--- config.mk ---
export PLATFORM = asap7
export DESIGN_NAME = expr_eval
export DESIGN_NICKNAME = d
export VERILOG_FILES = /design/src/rtl/expr_eval_pkg.sv /design/src/rtl/expr_eval_alu.sv /design/src/rtl/expr_eval.sv
export SDC_FILE = /design/constraint.sdc
export NUM_CORES = 1
export LEC_CHECK = 0
export ABC_AREA = 1
export CORE_MARGIN = 1
export CORE_UTILIZATION = 35
export CORNER = BC
export DETAILED_ROUTE_END_ITERATION = 7
export DONT_BUFFER_PORTS = 1
export PLACE_DENSITY_LB_ADDON = 0.25
export SLEW_MARGIN = 0
export SYNTH_ARGS = -nofsm -noshare
export SYNTH_HDL_FRONTEND = slang
export SYNTH_HIERARCHICAL = 1
export SYNTH_MINIMUM_KEEP_SIZE = 0
export SYNTH_SLANG_ARGS = --single-unit
--- constraint.sdc ---
# times in ps, capacitances in fF
create_clock -name clk -period 438 [get_ports clk]
set_input_delay 43.8 -clock clk [delete_from_list [all_inputs] [get_ports clk]]
set_output_delay 43.8 -clock clk [all_outputs]
set_load 0.5 [all_outputs]
--- src/rtl/expr_eval_pkg.sv ---
// Shared types and character constants for the expression-evaluation stages.
package expr_eval_pkg;

  typedef enum logic [1:0] {
    StExpNum = 2'd0,
    StExpOp  = 2'd1,
    StErr    = 2'd3
  } state_e;

  localparam logic [7:0] Ch0    = 8'h30;
  localparam logic [7:0] Ch9    = 8'h39;
  localparam logic [7:0] ChPlus = 8'h2b;
  localparam logic [7:0] ChMul  = 8'h2a;

  function automatic logic is_digit(logic [7:0] c);
    return (c >= Ch0) && (c <= Ch9);
  endfunction

endpackage

--- src/rtl/expr_eval_alu.sv ---
// Combinational arithmetic for the evaluator: term multiply by a digit and term accumulate.
module expr_eval_alu #(
  parameter int unsigned W = 8
) (
  input  logic [W-1:0] sum,
  input  logic [W-1:0] prod,
  input  logic [3:0]   digit,
  output logic [W-1:0] prod_mul,
  output logic         mul_ovf,
  output logic [W-1:0] sum_add,
  output logic         add_carry
);

  logic [2*W-1:0] full_prod;

  assign full_prod = (2*W)'(prod) * (2*W)'(digit);
  assign prod_mul  = full_prod[W-1:0];
  assign mul_ovf   = |full_prod[2*W-1:W];

  assign {add_carry, sum_add} = {1'b0, sum} + {1'b0, prod};

endmodule

--- src/rtl/expr_eval.sv ---
// Evaluates a digit/'+'/'*' character stream with '*' precedence; value valid when ok=1.
module expr_eval
  import expr_eval_pkg::*;
#(
  parameter int unsigned W = 8
) (
  input  logic         clk,
  input  logic         clr_n,
  input  logic         restart,
  input  logic         in_valid,
  input  logic [7:0]   in,
  output logic         ok,
  output logic [W-1:0] result,
  output logic         ovf
);

  state_e       state_q, state_d;
  logic [W-1:0] sum_q, sum_d;
  logic [W-1:0] prod_q, prod_d;
  logic         ovf_q, ovf_d;

  logic [W-1:0] prod_mul, sum_add;
  logic         mul_ovf, add_carry;

  // Low nibble of an ASCII digit is its value; only used when is_digit(in) holds.
  expr_eval_alu #(
    .W(W)
  ) u_alu (
    .sum      (sum_q),
    .prod     (prod_q),
    .digit    (in[3:0]),
    .prod_mul (prod_mul),
    .mul_ovf  (mul_ovf),
    .sum_add  (sum_add),
    .add_carry(add_carry)
  );

  always_ff @(posedge clk or negedge clr_n) begin
    if (!clr_n) begin
      state_q <= StExpNum;
      sum_q   <= '0;
      prod_q  <= W'(1);
      ovf_q   <= 1'b0;
    end else begin
      state_q <= state_d;
      sum_q   <= sum_d;
      prod_q  <= prod_d;
      ovf_q   <= ovf_d;
    end
  end

  always_comb begin
    state_d = state_q;
    sum_d   = sum_q;
    prod_d  = prod_q;
    ovf_d   = ovf_q;
    if (restart) begin
      state_d = StExpNum;
      sum_d   = '0;
      prod_d  = W'(1);
      ovf_d   = 1'b0;
    end else if (in_valid) begin
      case (state_q)
        StExpNum: begin
          if (is_digit(in)) begin
            prod_d  = prod_mul;
            ovf_d   = ovf_q | mul_ovf;
            state_d = StExpOp;
          end else begin
            state_d = StErr;
          end
        end
        StExpOp: begin
          if (in == ChPlus) begin
            sum_d   = sum_add;
            prod_d  = W'(1);
            ovf_d   = ovf_q | add_carry;
            state_d = StExpNum;
          end else if (in == ChMul) begin
            state_d = StExpNum;
          end else begin
            state_d = StErr;
          end
        end
        StErr:   state_d = StErr;
        default: state_d = StErr;
      endcase
    end
  end

  // The result adder carry is deliberately not folded into ovf.
  assign ok     = (state_q == StExpOp);
  assign result = ok ? sum_add : '0;
  assign ovf    = ovf_q;

endmodule

==> summary.txt, run 1 <==
Finish
  – Share of final-layout standard cells stronger than drive strength 1: 0.233
  – Layout Utilization: 0.386
  – Diodes inserted: 0
  – Final net count: 387
  – Post-Layout Cell Count: 432
  – Area growth from synthesis to layout: 5.89%

Timing
  – Final period demand of the worst path: 406 ps
  – Setup repair after global routing missed its margin: false
  – Final Slew Violations: 0
  – Setup-violating endpoint count in the final report: 0
  – Share of the clock period used by the worst path: 0.928
  – Final total negative setup slack: 0 ps
  – Transition at the pin with the smallest max-transition slack: 91.1 ps
  – Final-report hold violation count: 0
  – Slew Limit Headroom: 0.715
  – Post-Route Skew: 2.44 ps
  – Maximum frequency from static timing analysis: 2460 MHz

Route
  – Final routed DRC violation total: 0
  – Initial detailed-routing violation count: 42
  – DRT antenna net count: 0
  – Via count: 2464
  – Ratio of routed vias to standard cells: 5.70
  – Detailed-route wire length: 631 um
  – Routed wirelength normalized by instance count: 1.46 um
  – Number of iterations in the first detailed-routing pass: 4

Setup path
  – CP required: 394 ps
  – Critical Path Sink Type: primary output
  – Critical path origin: prod_q[0]
  – Capture point of the critical path: result[7]
  – Crit path arrival time: 363 ps
  – Reg-to-reg slack, setup: 56 ps
  – Maximum fanout along the worst path: 7
  – Element type at the critical path start: flop
  – Critical setup path kind: reg -> out
  – FF-to-FF Start: prod_q[2]
  – Worst r2r dst: ovf
  – Cells on worst reg2reg path: 18

Yosys
  – Number of cells produced by synthesis: 339
  – Avg Inst Size Synth: 0.116 sq um
  – Post-synthesis async set-or-reset flop share: 1.00
  – Fraction of post-synthesis cell area in the top cell type by area: 0.183
  – Count of state elements after synthesis: 19
  – Most frequent cell after synthesis: INVx1_ASAP7_75t_R
  – Total number of yosys warnings: 33
  – Portion of the post-synthesis area used by sequential elements: 0.183
  – Most frequent cells after synthesis: INVx1_ASAP7_75t_R (67), NAND2x1_ASAP7_75t_R (56), AND2x2_ASAP7_75t_R (35), OAI21x1_ASAP7_75t_R (27), NOR2x1_ASAP7_75t_R (24)
  – Area of the mapped netlist: 39.4 sq um
  – Cell types with the largest area share after synthesis: DFFASRHQNx1_ASAP7_75t_R (18%), NAND2x1_ASAP7_75t_R (12%), FAx1_ASAP7_75t_R (9.3%)
  – Top cell type by total area after synthesis: DFFASRHQNx1_ASAP7_75t_R
  – Primary flip-flop cell chosen by synthesis mapping: DFFASRHQNx1_ASAP7_75t_R
  – Synth cell types: 29

Power
  – Total power of the final layout: 0.000408 W
  – Sw power: 0.000200 W
  – Sequential power share: 0.196
  – Leakage power of the design: 25.7 nW
  – Clock network power share: 0.079
  – Internal power component: 0.000208 W
  – Switching Share: 0.491
  – Max rail drop VDD: 2.74 mV
  – Logic gate share of total power: 0.725
  – Pwr per Cell Area: 9780 mW/mm^2

Die
  – Initial standard-cell utilization of the core: 0.365
  – Number of top-level pins: 22
  – Horizontal extent of the die: 12.6 um
  – Die ar.: 159 sq um
  – Die Span Y: 12.6 um
  – Row Count: 38
  – Core ar.: 108 sq um

Job
  – Number of max-cap violations: 0

Clock tree
  – Number of sinks driven by the clock tree: 19
  – Number of buffers created by CTS: 3
  – Count of instances resized after the clock tree is built: 0
  – CTS H-tree lvls: 1
  – Clock-pin slew on the worst setup and hold paths: 23 ps
  – Clock Tree Root: BUFx2_ASAP7_75t_R
  – Maximum buffer depth of the clock tree: 2
  – Clock tree from TritonCTS: done
  – Clock insertion delay at the later pin of the skew report: 33 ps

Placed design
  – Number of I/O port buffers: 0
  – RD Place Congestion: 0.532
  – Dpl hpwl: 546 um
  – Number of cells after detailed placement: 426

Global routing
  – Maximum number of pins on one net before global-route repair: 20
  – Tot GR Track Use: 0.0519
  – Via count of the first global-routing pass: 2384
  – Global-route wire length before repair: 1110 um
  – Congestion Overflow GR: 0

Min path
  – Worst min path class: in -> async

Status
  – Status: finished, final reports clean
-- worst min path at each step --
stage / endpoint / slack (ps) / cells past startpoint
3_3_place_gp: prod_q[0] / 27 / 0
3_5_place_dp: sum_q[5] / 27 / 0
4_1_cts: sum_q[2] / 15 / 1
5_1_grt: sum_q[2] / 14 / 1
2_1_floorplan: prod_q[0] / 18 / 0
6_report: sum_q[3] / 16 / 1
-- worst max-delay path, stage by stage (launching register included) --
cell                     delay [ps]
DFFASRHQNx1_ASAP7_75t_R          42
INVx1_ASAP7_75t_R                 9
BUFx3_ASAP7_75t_R                20
AND2x2_ASAP7_75t_R               19
FAx1_ASAP7_75t_R                 15
INVx1_ASAP7_75t_R                12
FAx1_ASAP7_75t_R                 17
INVx1_ASAP7_75t_R                13
FAx1_ASAP7_75t_R                 17
INVx1_ASAP7_75t_R                13
FAx1_ASAP7_75t_R                 17
INVx1_ASAP7_75t_R                13
FAx1_ASAP7_75t_R                 17
INVx1_ASAP7_75t_R                13
FAx1_ASAP7_75t_R                 17
INVx1_ASAP7_75t_R                12
FAx1_ASAP7_75t_R                 29
INVx1_ASAP7_75t_R                14
AND3x1_ASAP7_75t_R               19
-- cell type report --
class	instances	area, sq um
Sequential cell	19	7.20
Fill cell	571	66.3
Tie cell	19	0.831
Tap cell	76	2.22
Inverter	70	3.13
Timing Repair Buffer	5	0.423
Clock buffer	4	0.292
Multi-Input combinational cell	239	27.6
-- layout by cell type, fill, tap and decap left out --
cell type / synthesis / final
AOI22x1_ASAP7_75t_R: 1 / 1
AND3x1_ASAP7_75t_R: 9 / 9
NOR2x2_ASAP7_75t_R: 1 / 1
INVx1_ASAP7_75t_R: 67 / 67
INVx4_ASAP7_75t_R: 1 / 1
NAND3x1_ASAP7_75t_R: 10 / 10
FAx1_ASAP7_75t_R: 18 / 18
AND4x2_ASAP7_75t_R: 1 / 1
TIEHIx1_ASAP7_75t_R: 1 / 19
AOI21x1_ASAP7_75t_R: 15 / 15
OAI21x1_ASAP7_75t_R: 27 / 27
XOR2x2_ASAP7_75t_R: 11 / 11
DFFASRHQNx1_ASAP7_75t_R: 19 / 19
AND2x2_ASAP7_75t_R: 35 / 35
NAND2x1_ASAP7_75t_R: 56 / 56
AO32x1_ASAP7_75t_R: 1 / 1
XNOR2x2_ASAP7_75t_R: 7 / 7
BUFx2_ASAP7_75t_R: 0 / 5
XOR2x1_ASAP7_75t_R: 4 / 4
NOR2x1_ASAP7_75t_R: 24 / 24
OR2x2_ASAP7_75t_R: 1 / 1
OA21x2_ASAP7_75t_R: 1 / 1
INVx2_ASAP7_75t_R: 2 / 2
BUFx3_ASAP7_75t_R: 2 / 4
NAND2x2_ASAP7_75t_R: 12 / 12
MAJx2_ASAP7_75t_R: 2 / 2
AO21x1_ASAP7_75t_R: 3 / 3
-- metrics by stage --
step	worst slack (ps)	hold WS (ps)	cell area, sq um
6_report	31.6	15.9	41.7
3_5_place_dp	19.4	27.3	41.2
3_3_place_gp	25.3	26.7	41.2
5_1_grt	10.7	13.6	41.7
2_1_floorplan	38.4	18.0	40.2
4_1_cts	15.6	15.3	41.6
-- cell families (layout without fill, tap and decap cells) --
family,count (synthesis),after routing,share of synthesized area
other,1,19,0.00111
AOI/OAI and AO/OA,48,48,0.140
DFF,19,19,0.183
and+or+nand+nor,149,149,0.369
buffers and inverters,80,79,0.115
adders and majority gates,20,20,0.100
xor gates and xnor gates,22,22,0.0911
-- power groups by stage --
stage | Sequential (W) | Clock (W) | Combinational (W)
6_report | 0.0000800 | 0.0000321 | 0.000296
5_1_grt | 0.0000809 | 0.0000355 | 0.000313
4_1_cts | 0.0000802 | 0.0000331 | 0.000297
3_5_place_dp | 0.0000819 | 0 | 0.000295
3_3_place_gp | 0.0000817 | 0 | 0.000294
2_1_floorplan | 0.0000805 | 0 | 0.000280
-- layer usage --
| metal | GRT usage | up-vias | wire length [um] |
|---|---|---|---|
| M2 | 0.118 | 1404 | 254 |
| M3 | 0.109 | 63 | 329 |
| M4 | 0.0165 | 15 | 37 |
| M5 | 0.00687 | 0 | 8 |
| M6 | 0 | 0 | 0 |
| M7 | 0 | - | 0 |
| M1 | - | 982 | - |
-- flip-flops by register name, summed over array words and instances, names as in the netlist --
signal / cells
ovf: 1
prod_q: 8
state_q: 2
sum_q: 8
-- what timing repair did --
action | CTS | global route
endpoints found under the setup margin | 0 | 1
setup buffers | 0 | 1
hold buffers | 1 | 0
endpoints found under the hold margin | 19 | 0
Power figures use the tool's default switching activity.
==> run 2, diff against run 1 <==
--- a/config.mk
+++ b/config.mk
@@ -6,7 +6,7 @@
 export NUM_CORES = 1
 export LEC_CHECK = 0
 export ABC_AREA = 1
-export CORE_MARGIN = 1
+export CORE_MARGIN = 0.75
 export CORE_UTILIZATION = 35
 export CORNER = BC
 export DETAILED_ROUTE_END_ITERATION = 7
==> run 2 against run 1 <==
Net effect:
- final area grew 0.35%
- via count stayed put
- global-route usage grew 0.44 points
- critical path depth unchanged
- register-to-register slack barely moved
- power grew 0.94%
- count of clock-buffer cells in the layout unchanged
- hold slack better by 0.089 ps
- first-iteration DRC count is 67% lower
- clock skew is 0.29 ps higher
- non-clock buffer count rose by 1
- critical path type unchanged
==> summary.txt, run 2 (synthesis gave the netlist of run 1 again) <==
Clock tree
  – Clock Tree Root: BUFx2_ASAP7_75t_R
  – Clock-pin slew on the worst setup and hold paths: 24 ps
  – Count of instances resized after the clock tree is built: 0
  – Number of buffers created by CTS: 3
  – CTS H-tree lvls: 1
  – Maximum buffer depth of the clock tree: 2
  – Number of sinks driven by the clock tree: 19
  – Clock insertion delay at the later pin of the skew report: 34 ps
  – Clock tree from TritonCTS: done

Power
  – Logic gate share of total power: 0.726
  – Switching Share: 0.491
  – Sw power: 0.000202 W
  – Max rail drop VDD: 2.61 mV
  – Clock network power share: 0.080
  – Pwr per Cell Area: 9830 mW/mm^2
  – Internal power component: 0.000210 W
  – Leakage power of the design: 25.7 nW
  – Sequential power share: 0.195

Placed design
  – Number of I/O port buffers: 0
  – Dpl hpwl: 542 um
  – RD Place Congestion: 0.550

Setup path
  – Critical Path Sink Type: primary output
  – Cell with the biggest individual delay on the critical path: DFFASRHQNx1_ASAP7_75t_R
  – Most frequent CP cell: INVx1_ASAP7_75t_R
  – Element type at the critical path start: flop
  – Crit path arrival time: 363 ps
  – CP required: 394 ps
  – Largest stage delay on the critical path: 42 ps
  – Cells traversed along the worst timing path: INVx1 > BUFx3 > AND2x2 > FAx1 > INVx1 > FAx1 > INVx1 > FAx1 > INVx1 > FAx1 > INVx1 > FAx1 > INVx1 > FAx1 > INVx1 > FAx1 > INVx1 > AND3x1
  – Maximum fanout along the worst path: 7
  – Critical setup path kind: reg -> out

Timing
  – Slew Limit Headroom: 0.708
  – Share of the clock period used by the worst path: 0.930
  – Final-report hold violation count: 0
  – Final total negative setup slack: 0 ps
  – Transition at the pin with the smallest max-transition slack: 93.5 ps
  – Setup repair after global routing missed its margin: false
  – Setup-violating endpoint count in the final report: 0
  – Final Slew Violations: 0
  – Final period demand of the worst path: 407 ps
  – Maximum frequency from static timing analysis: 2460 MHz
  – Worst Hold Slack: 15.9 ps
  – Post-Route Skew: 2.73 ps

Die
  – Die Span Y: 12.1 um
  – Initial standard-cell utilization of the core: 0.353
  – Core ar.: 111 sq um
  – Row Count: 39
  – Number of top-level pins: 22
  – Die ar.: 147 sq um
  – Horizontal extent of the die: 12.1 um

Finish
  – Diodes inserted: 0
  – Largest registers in the final layout: prod_q: 8 flops, sum_q: 8 flops, state_q: 2 flops
  – Area growth from synthesis to layout: 6.26%
  – Sequential cell area in the final layout: 7.20 sq um
  – Leading cell types in the layout, fill and taps excluded: INVx1_ASAP7_75t_R (67), NAND2x1_ASAP7_75t_R (56), AND2x2_ASAP7_75t_R (35)
  – Count of fill cells added during filler insertion: 566
  – Multi-input logic area: 27.6 sq um
  – Share of final-layout standard cells stronger than drive strength 1: 0.235
  – Final net count: 388
  – Leading cell type in the layout, fill and taps excluded: INVx1_ASAP7_75t_R

Route
  – Via count: 2464
  – Number of iterations in the first detailed-routing pass: 2
  – Initial detailed-routing violation count: 14
  – Final routed DRC violation total: 0
  – Routed wirelength normalized by instance count: 1.46 um
  – Detailed-route wire length: 636 um
  – Ratio of routed vias to standard cells: 5.66
  – DRT antenna net count: 0

Global routing
  – Congestion Overflow GR: 0
  – M3 layer usage reported by global route: 0.121
  – M2 track demand over resource: 0.130
  – Maximum number of pins on one net before global-route repair: 20
  – Busiest metal layer after global routing: M2
  – Tot GR Track Use: 0.0563
  – Global routing usage on M4: 0.0135
  – Global-route wire length before repair: 1120 um
  – Via count of the first global-routing pass: 2492

Job
  – Number of max-cap violations: 0

Status
  – Status: finished, final reports clean

Min path
  – Worst min path class: in -> async
-- run 2: cell count changes in the layout (fill, tap and decap cells not counted), sizes merged --
cell	delta
BUF	+1
-- run 2: path summary, 6_finish.rpt --
path                       slack (ps)  depth (start not counted)       start    endpoint
max                                31                         18   prod_q[0]   result[7]
min                                16                          1       clr_n    sum_q[2]
max reg2reg                        56                         16   prod_q[1]         ovf
min reg2reg                        51                          1  state_q[0]  state_q[0]
max in group asynchronous         389                          1       clr_n   prod_q[0]
min in group clk                   21                          3     restart         ovf
-- run 2: cell type report --
type | count | area share
Sequential cell | 19 | 0.172
Timing Repair Buffer | 6 | 0.0122
Inverter | 70 | 0.0749
Tie cell | 19 | 0.0199
Tap cell | 78 | 0.0544
Clock buffer | 4 | 0.00697
Multi-Input combinational cell | 239 | 0.660
-- run 2: power by group through the flow --
| stage | Combinational (W) | Sequential (W) | Clock, W |
|---|---|---|---|
| floorplan | 0.000280 | 0.0000805 | 0 |
| global placement | 0.000294 | 0.0000816 | 0 |
| detailed placement | 0.000295 | 0.0000821 | 0 |
| CTS | 0.000297 | 0.0000803 | 0.0000336 |
| global route | 0.000315 | 0.0000810 | 0.0000351 |
| finish | 0.000299 | 0.0000801 | 0.0000328 |
-- run 2: worst max-delay path: cells and delay by family, from the launching register on --
family                   cells  cell delay, ps
flip-flops                   1              42
AND/OR/NAND/NOR              2              37
buffers and inverters        9             118
adder cells (fa/ha/maj)      7             129
-- run 2: stage by stage --
stage	utilization	total power (W)	cells	cell area [sq um]	worst slack (ps)
detailed placement	0.371	0.000377	428	41.3	19.7
global route	0.375	0.000431	435	41.8	8.40
global placement	0.371	0.000375	428	41.3	25.3
finish	0.375	0.000411	435	41.8	30.8
floorplan	-	0.000360	357	40.2	38.4
CTS	0.374	0.000411	433	41.7	16.0
-- run 2: metal layers --
metal	vias up	wire length [um]
M1	983	-
M2	1392	261
M3	76	331
M4	13	32
M5	0	10
M6	0	0
M7	-	0
-- run 2: timing repair --
| item | CTS | global route |
|---|---|---|
| endpoints found under the setup margin | 0 | 1 |
| endpoints found under the hold margin | 19 | 0 |
| setup buffers | 0 | 2 |
| hold buffers | 1 | 0 |
==> run 3, diff against run 2 <==
--- a/config.mk
+++ b/config.mk
@@ -5,13 +5,12 @@
 export SDC_FILE = /design/constraint.sdc
 export NUM_CORES = 1
 export LEC_CHECK = 0
-export ABC_AREA = 1
 export CORE_MARGIN = 0.75
 export CORE_UTILIZATION = 35
 export CORNER = BC
 export DETAILED_ROUTE_END_ITERATION = 7
 export DONT_BUFFER_PORTS = 1
-export PLACE_DENSITY_LB_ADDON = 0.25
+export PLACE_DENSITY = 0.53
 export SLEW_MARGIN = 0
 export SYNTH_ARGS = -nofsm -noshare
 export SYNTH_HDL_FRONTEND = slang
==> run 3 against run 2 <==
Net effect:
- register-to-register slack got worse by 36 ps
- first-iteration DRC count increased to 3.4 times the previous value
- count of clock-buffer cells in the layout unchanged
- power decreased by 75%
- clock skew increased by 0.82 ps
==> summary.txt, run 3 <==
Yosys
  – Top cell type by total area after synthesis: DFFASRHQNx1_ASAP7_75t_R
  – Post-synthesis simple-gate area fraction: 0.269
  – Avg Inst Size Synth: 0.125 sq um
  – Count of state elements after synthesis: 19
  – Number of cells produced by synthesis: 272
  – Synth cell types: 40
  – Area of the mapped netlist: 34.0 sq um
  – Primary flip-flop cell chosen by synthesis mapping: DFFASRHQNx1_ASAP7_75t_R
  – Fraction of post-synthesis cell area in the top cell type by area: 0.212
  – Most frequent cell after synthesis: INVx1_ASAP7_75t_R
  – Dominant combinational cell family by area after synthesis: simple AND/OR/NAND/NOR gates
  – Synthesized-area fraction occupied by xor and xnor cells: 0.106
  – Post-synthesis share of cell area spent on full adders, half adders and majority gates: 0.147
  – Post-synthesis async set-or-reset flop share: 1.00
  – Cell types with the largest area share after synthesis: DFFASRHQNx1_ASAP7_75t_R (21%), FAx1_ASAP7_75t_R (11%), AND2x2_ASAP7_75t_R (9.8%)
  – Most frequent cells after synthesis: INVx1_ASAP7_75t_R (51), AND2x2_ASAP7_75t_R (38), DFFASRHQNx1_ASAP7_75t_R (19), FAx1_ASAP7_75t_R (18)
  – Total number of yosys warnings: 33
  – Portion of the post-synthesis area used by sequential elements: 0.212
  – Compound-cell area share of the yosys netlist: 0.166

Timing
  – Share of the clock period used by the worst path: 0.953
  – Setup repair after global routing missed its margin: false
  – Maximum frequency from static timing analysis: 2400 MHz
  – Post-Route Skew: 3.55 ps
  – Worst Slack Setup Final: 20.5 ps
  – Transition at the pin with the smallest max-transition slack: 112 ps
  – Final total negative setup slack: 0 ps
  – Slew Limit Headroom: 0.650
  – Final-report hold violation count: 0
  – Setup-violating endpoint count in the final report: 0
  – Final period demand of the worst path: 417 ps
  – Final Slew Violations: 0

Setup path
  – Cell with the biggest individual delay on the critical path: DFFASRHQNx1_ASAP7_75t_R
  – Element type at the critical path start: flop
  – Maximum fanout along the worst path: 4
  – Crit path arrival time: 448 ps
  – Reg-to-reg slack, setup: 21 ps
  – Cells traversed along the worst timing path: INVx1 > AND2x2 > FAx1 > INVx1 > FAx1 > BUFx3 > FAx1 > INVx1 > OA21x2 > AO221x2 > AO211x2 > AND5x1 > XNOR2x2 > OR5x1 > OA21x2 > AOI21x1 > OAI21x1 > OA211x2
  – Critical path origin: prod_q[0]
  – Critical Path Sink Type: flop
  – Largest stage delay on the critical path: 46 ps
  – Critical setup path kind: reg -> reg
  – CP required: 469 ps
  – FF-to-FF Start: prod_q[0]

Route
  – Wl on M2: 250 um
  – Length of routed M3 wiring: 298 um
  – DRT antenna net count: 0
  – Detailed-route wire length: 592 um
  – Ratio of routed vias to standard cells: 5.82
  – Final routed DRC violation total: 0
  – Initial detailed-routing violation count: 48
  – Via count: 2175
  – Routed wirelength normalized by instance count: 1.58 um
  – Topmost layer with routed signal wires: M5
  – Routed length on M4: 32 um
  – Number of iterations in the first detailed-routing pass: 2

Global routing
  – Tot GR Track Use: 0.0608
  – Global-route wire length before repair: 994 um
  – Via count of the first global-routing pass: 2121
  – Maximum number of pins on one net before global-route repair: 20
  – Congestion Overflow GR: 0

Placed design
  – Placed inst area: 36.9 sq um
  – Number of cells after detailed placement: 364
  – Number of I/O port buffers: 0
  – Worst setup slack after placement: 1.81 ps
  – Dpl hpwl: 482 um
  – RD Place Congestion: 0.556

Power
  – Pwr per Cell Area: 2750 mW/mm^2
  – Leakage power of the design: 24.9 nW
  – Max rail drop VDD: 1.18 mV

Finish
  – Post-Layout Cell Count: 374
  – Count of fill cells added during filler insertion: 499
  – Layout Cell Area excl Fill: 37.8 sq um
  – Diodes inserted: 0
  – Largest registers in the final layout: prod_q: 8 flops, sum_q: 8 flops, state_q: 2 flops
  – Share of final-layout standard cells stronger than drive strength 1: 0.411
  – Area growth from synthesis to layout: 11.3%
  – Final net count: 333
  – Leading cell type in the layout, fill and taps excluded: INVx1_ASAP7_75t_R
  – Leading cell types in the layout, fill and taps excluded: INVx1_ASAP7_75t_R (51), AND2x2_ASAP7_75t_R (38), DFFASRHQNx1_ASAP7_75t_R (19), TIEHIx1_ASAP7_75t_R (19), FAx1_ASAP7_75t_R (18)

Die
  – Horizontal extent of the die: 11.4 um
  – Core ar.: 95.5 sq um
  – Die Span Y: 11.4 um
  – Number of top-level pins: 22
  – Row Count: 36
  – Die ar.: 129 sq um
  – Initial standard-cell utilization of the core: 0.356

Clock tree
  – Number of buffers created by CTS: 3
  – Number of sinks driven by the clock tree: 19
  – Clock tree from TritonCTS: done
  – Maximum buffer depth of the clock tree: 2
  – Clock-pin slew on the worst setup and hold paths: 26 ps
  – Clock insertion delay at the later pin of the skew report: 35 ps
  – Clock Tree Root: BUFx2_ASAP7_75t_R
  – CTS H-tree lvls: 1

Min path
  – Hold Path Origin: restart
  – Worst min path class: in -> reg

Job
  – Number of max-cap violations: 0

Status
  – Status: finished, final reports clean
run 3: critical path, delay by kind of cell (launching register included):
kind / cells / cell delay, ps
xor+xnor: 1 / 25
simple gates: 3 / 78
fa+ha+maj: 3 / 82
buf+inv: 4 / 55
flops: 1 / 46
compound gates: 7 / 124
run 3: through the flow:
stage | util | hold slack [ps] | total power (W)
final | 0.396 | 12.5 | 0.000104
after global routing | 0.396 | 11.0 | 0.000108
after CTS | 0.393 | 11.2 | 0.000104
after detailed placement | 0.386 | 26.6 | 0.0000567
after global placement | 0.386 | 26.6 | 0.0000566
after floorplan | - | 18.0 | 0.0000581
run 3: path summary, 6_finish.rpt:
path                                    to  depth (start not counted)
worst max-delay path                   ovf                         18
worst min-delay path            state_q[0]                          2
worst max register to register         ovf                         18
worst min register to register   prod_q[0]                          2
max in group asynchronous        prod_q[0]                          1
min in group asynchronous       state_q[1]                          1
run 3: power by group:
| part | total [W] | internal (W) | switching (W) |
|---|---|---|---|
| clock network | 0.0000463 | 0.0000247 | 0.0000216 |
| registers | 0.0000395 | 0.0000380 | 0.00000147 |
| logic | 0.0000181 | 0.00000733 | 0.0000107 |
| total | 0.000104 | 0.0000700 | 0.0000338 |
run 3: metal layers:
layer  up-vias  GRT usage
M7           -          0
M6           0          0
M5           0    0.00763
M4          15     0.0176
M3          62      0.127
M2        1223      0.142
M1         875          -
run 3: area by class of cell:
cell class,count,area [sq um],area share
well taps,72,2.10,0.0555
multi-input cells,190,23.4,0.618
inverters,51,2.23,0.0590
repair buffers,19,1.63,0.0432
tie cells,19,0.831,0.0220
clock buffers,4,0.452,0.0120
flip-flops and latches,19,7.20,0.190
run 3: logic make-up after synthesis:
family          after synthesis
compound gates               46
flops                        19
buf+inv                      62
other cells                   1
fa+ha+maj                    28
xor+xnor                     22
simple gates                 94
run 3: repair_timing:
action,4_1_cts,5_1_grt
hold endpoints to repair,21,0
setup buffers,1,3
pin swaps,1,5
setup endpoints to repair,1,1
resized for setup,0,1
hold buffers,2,0
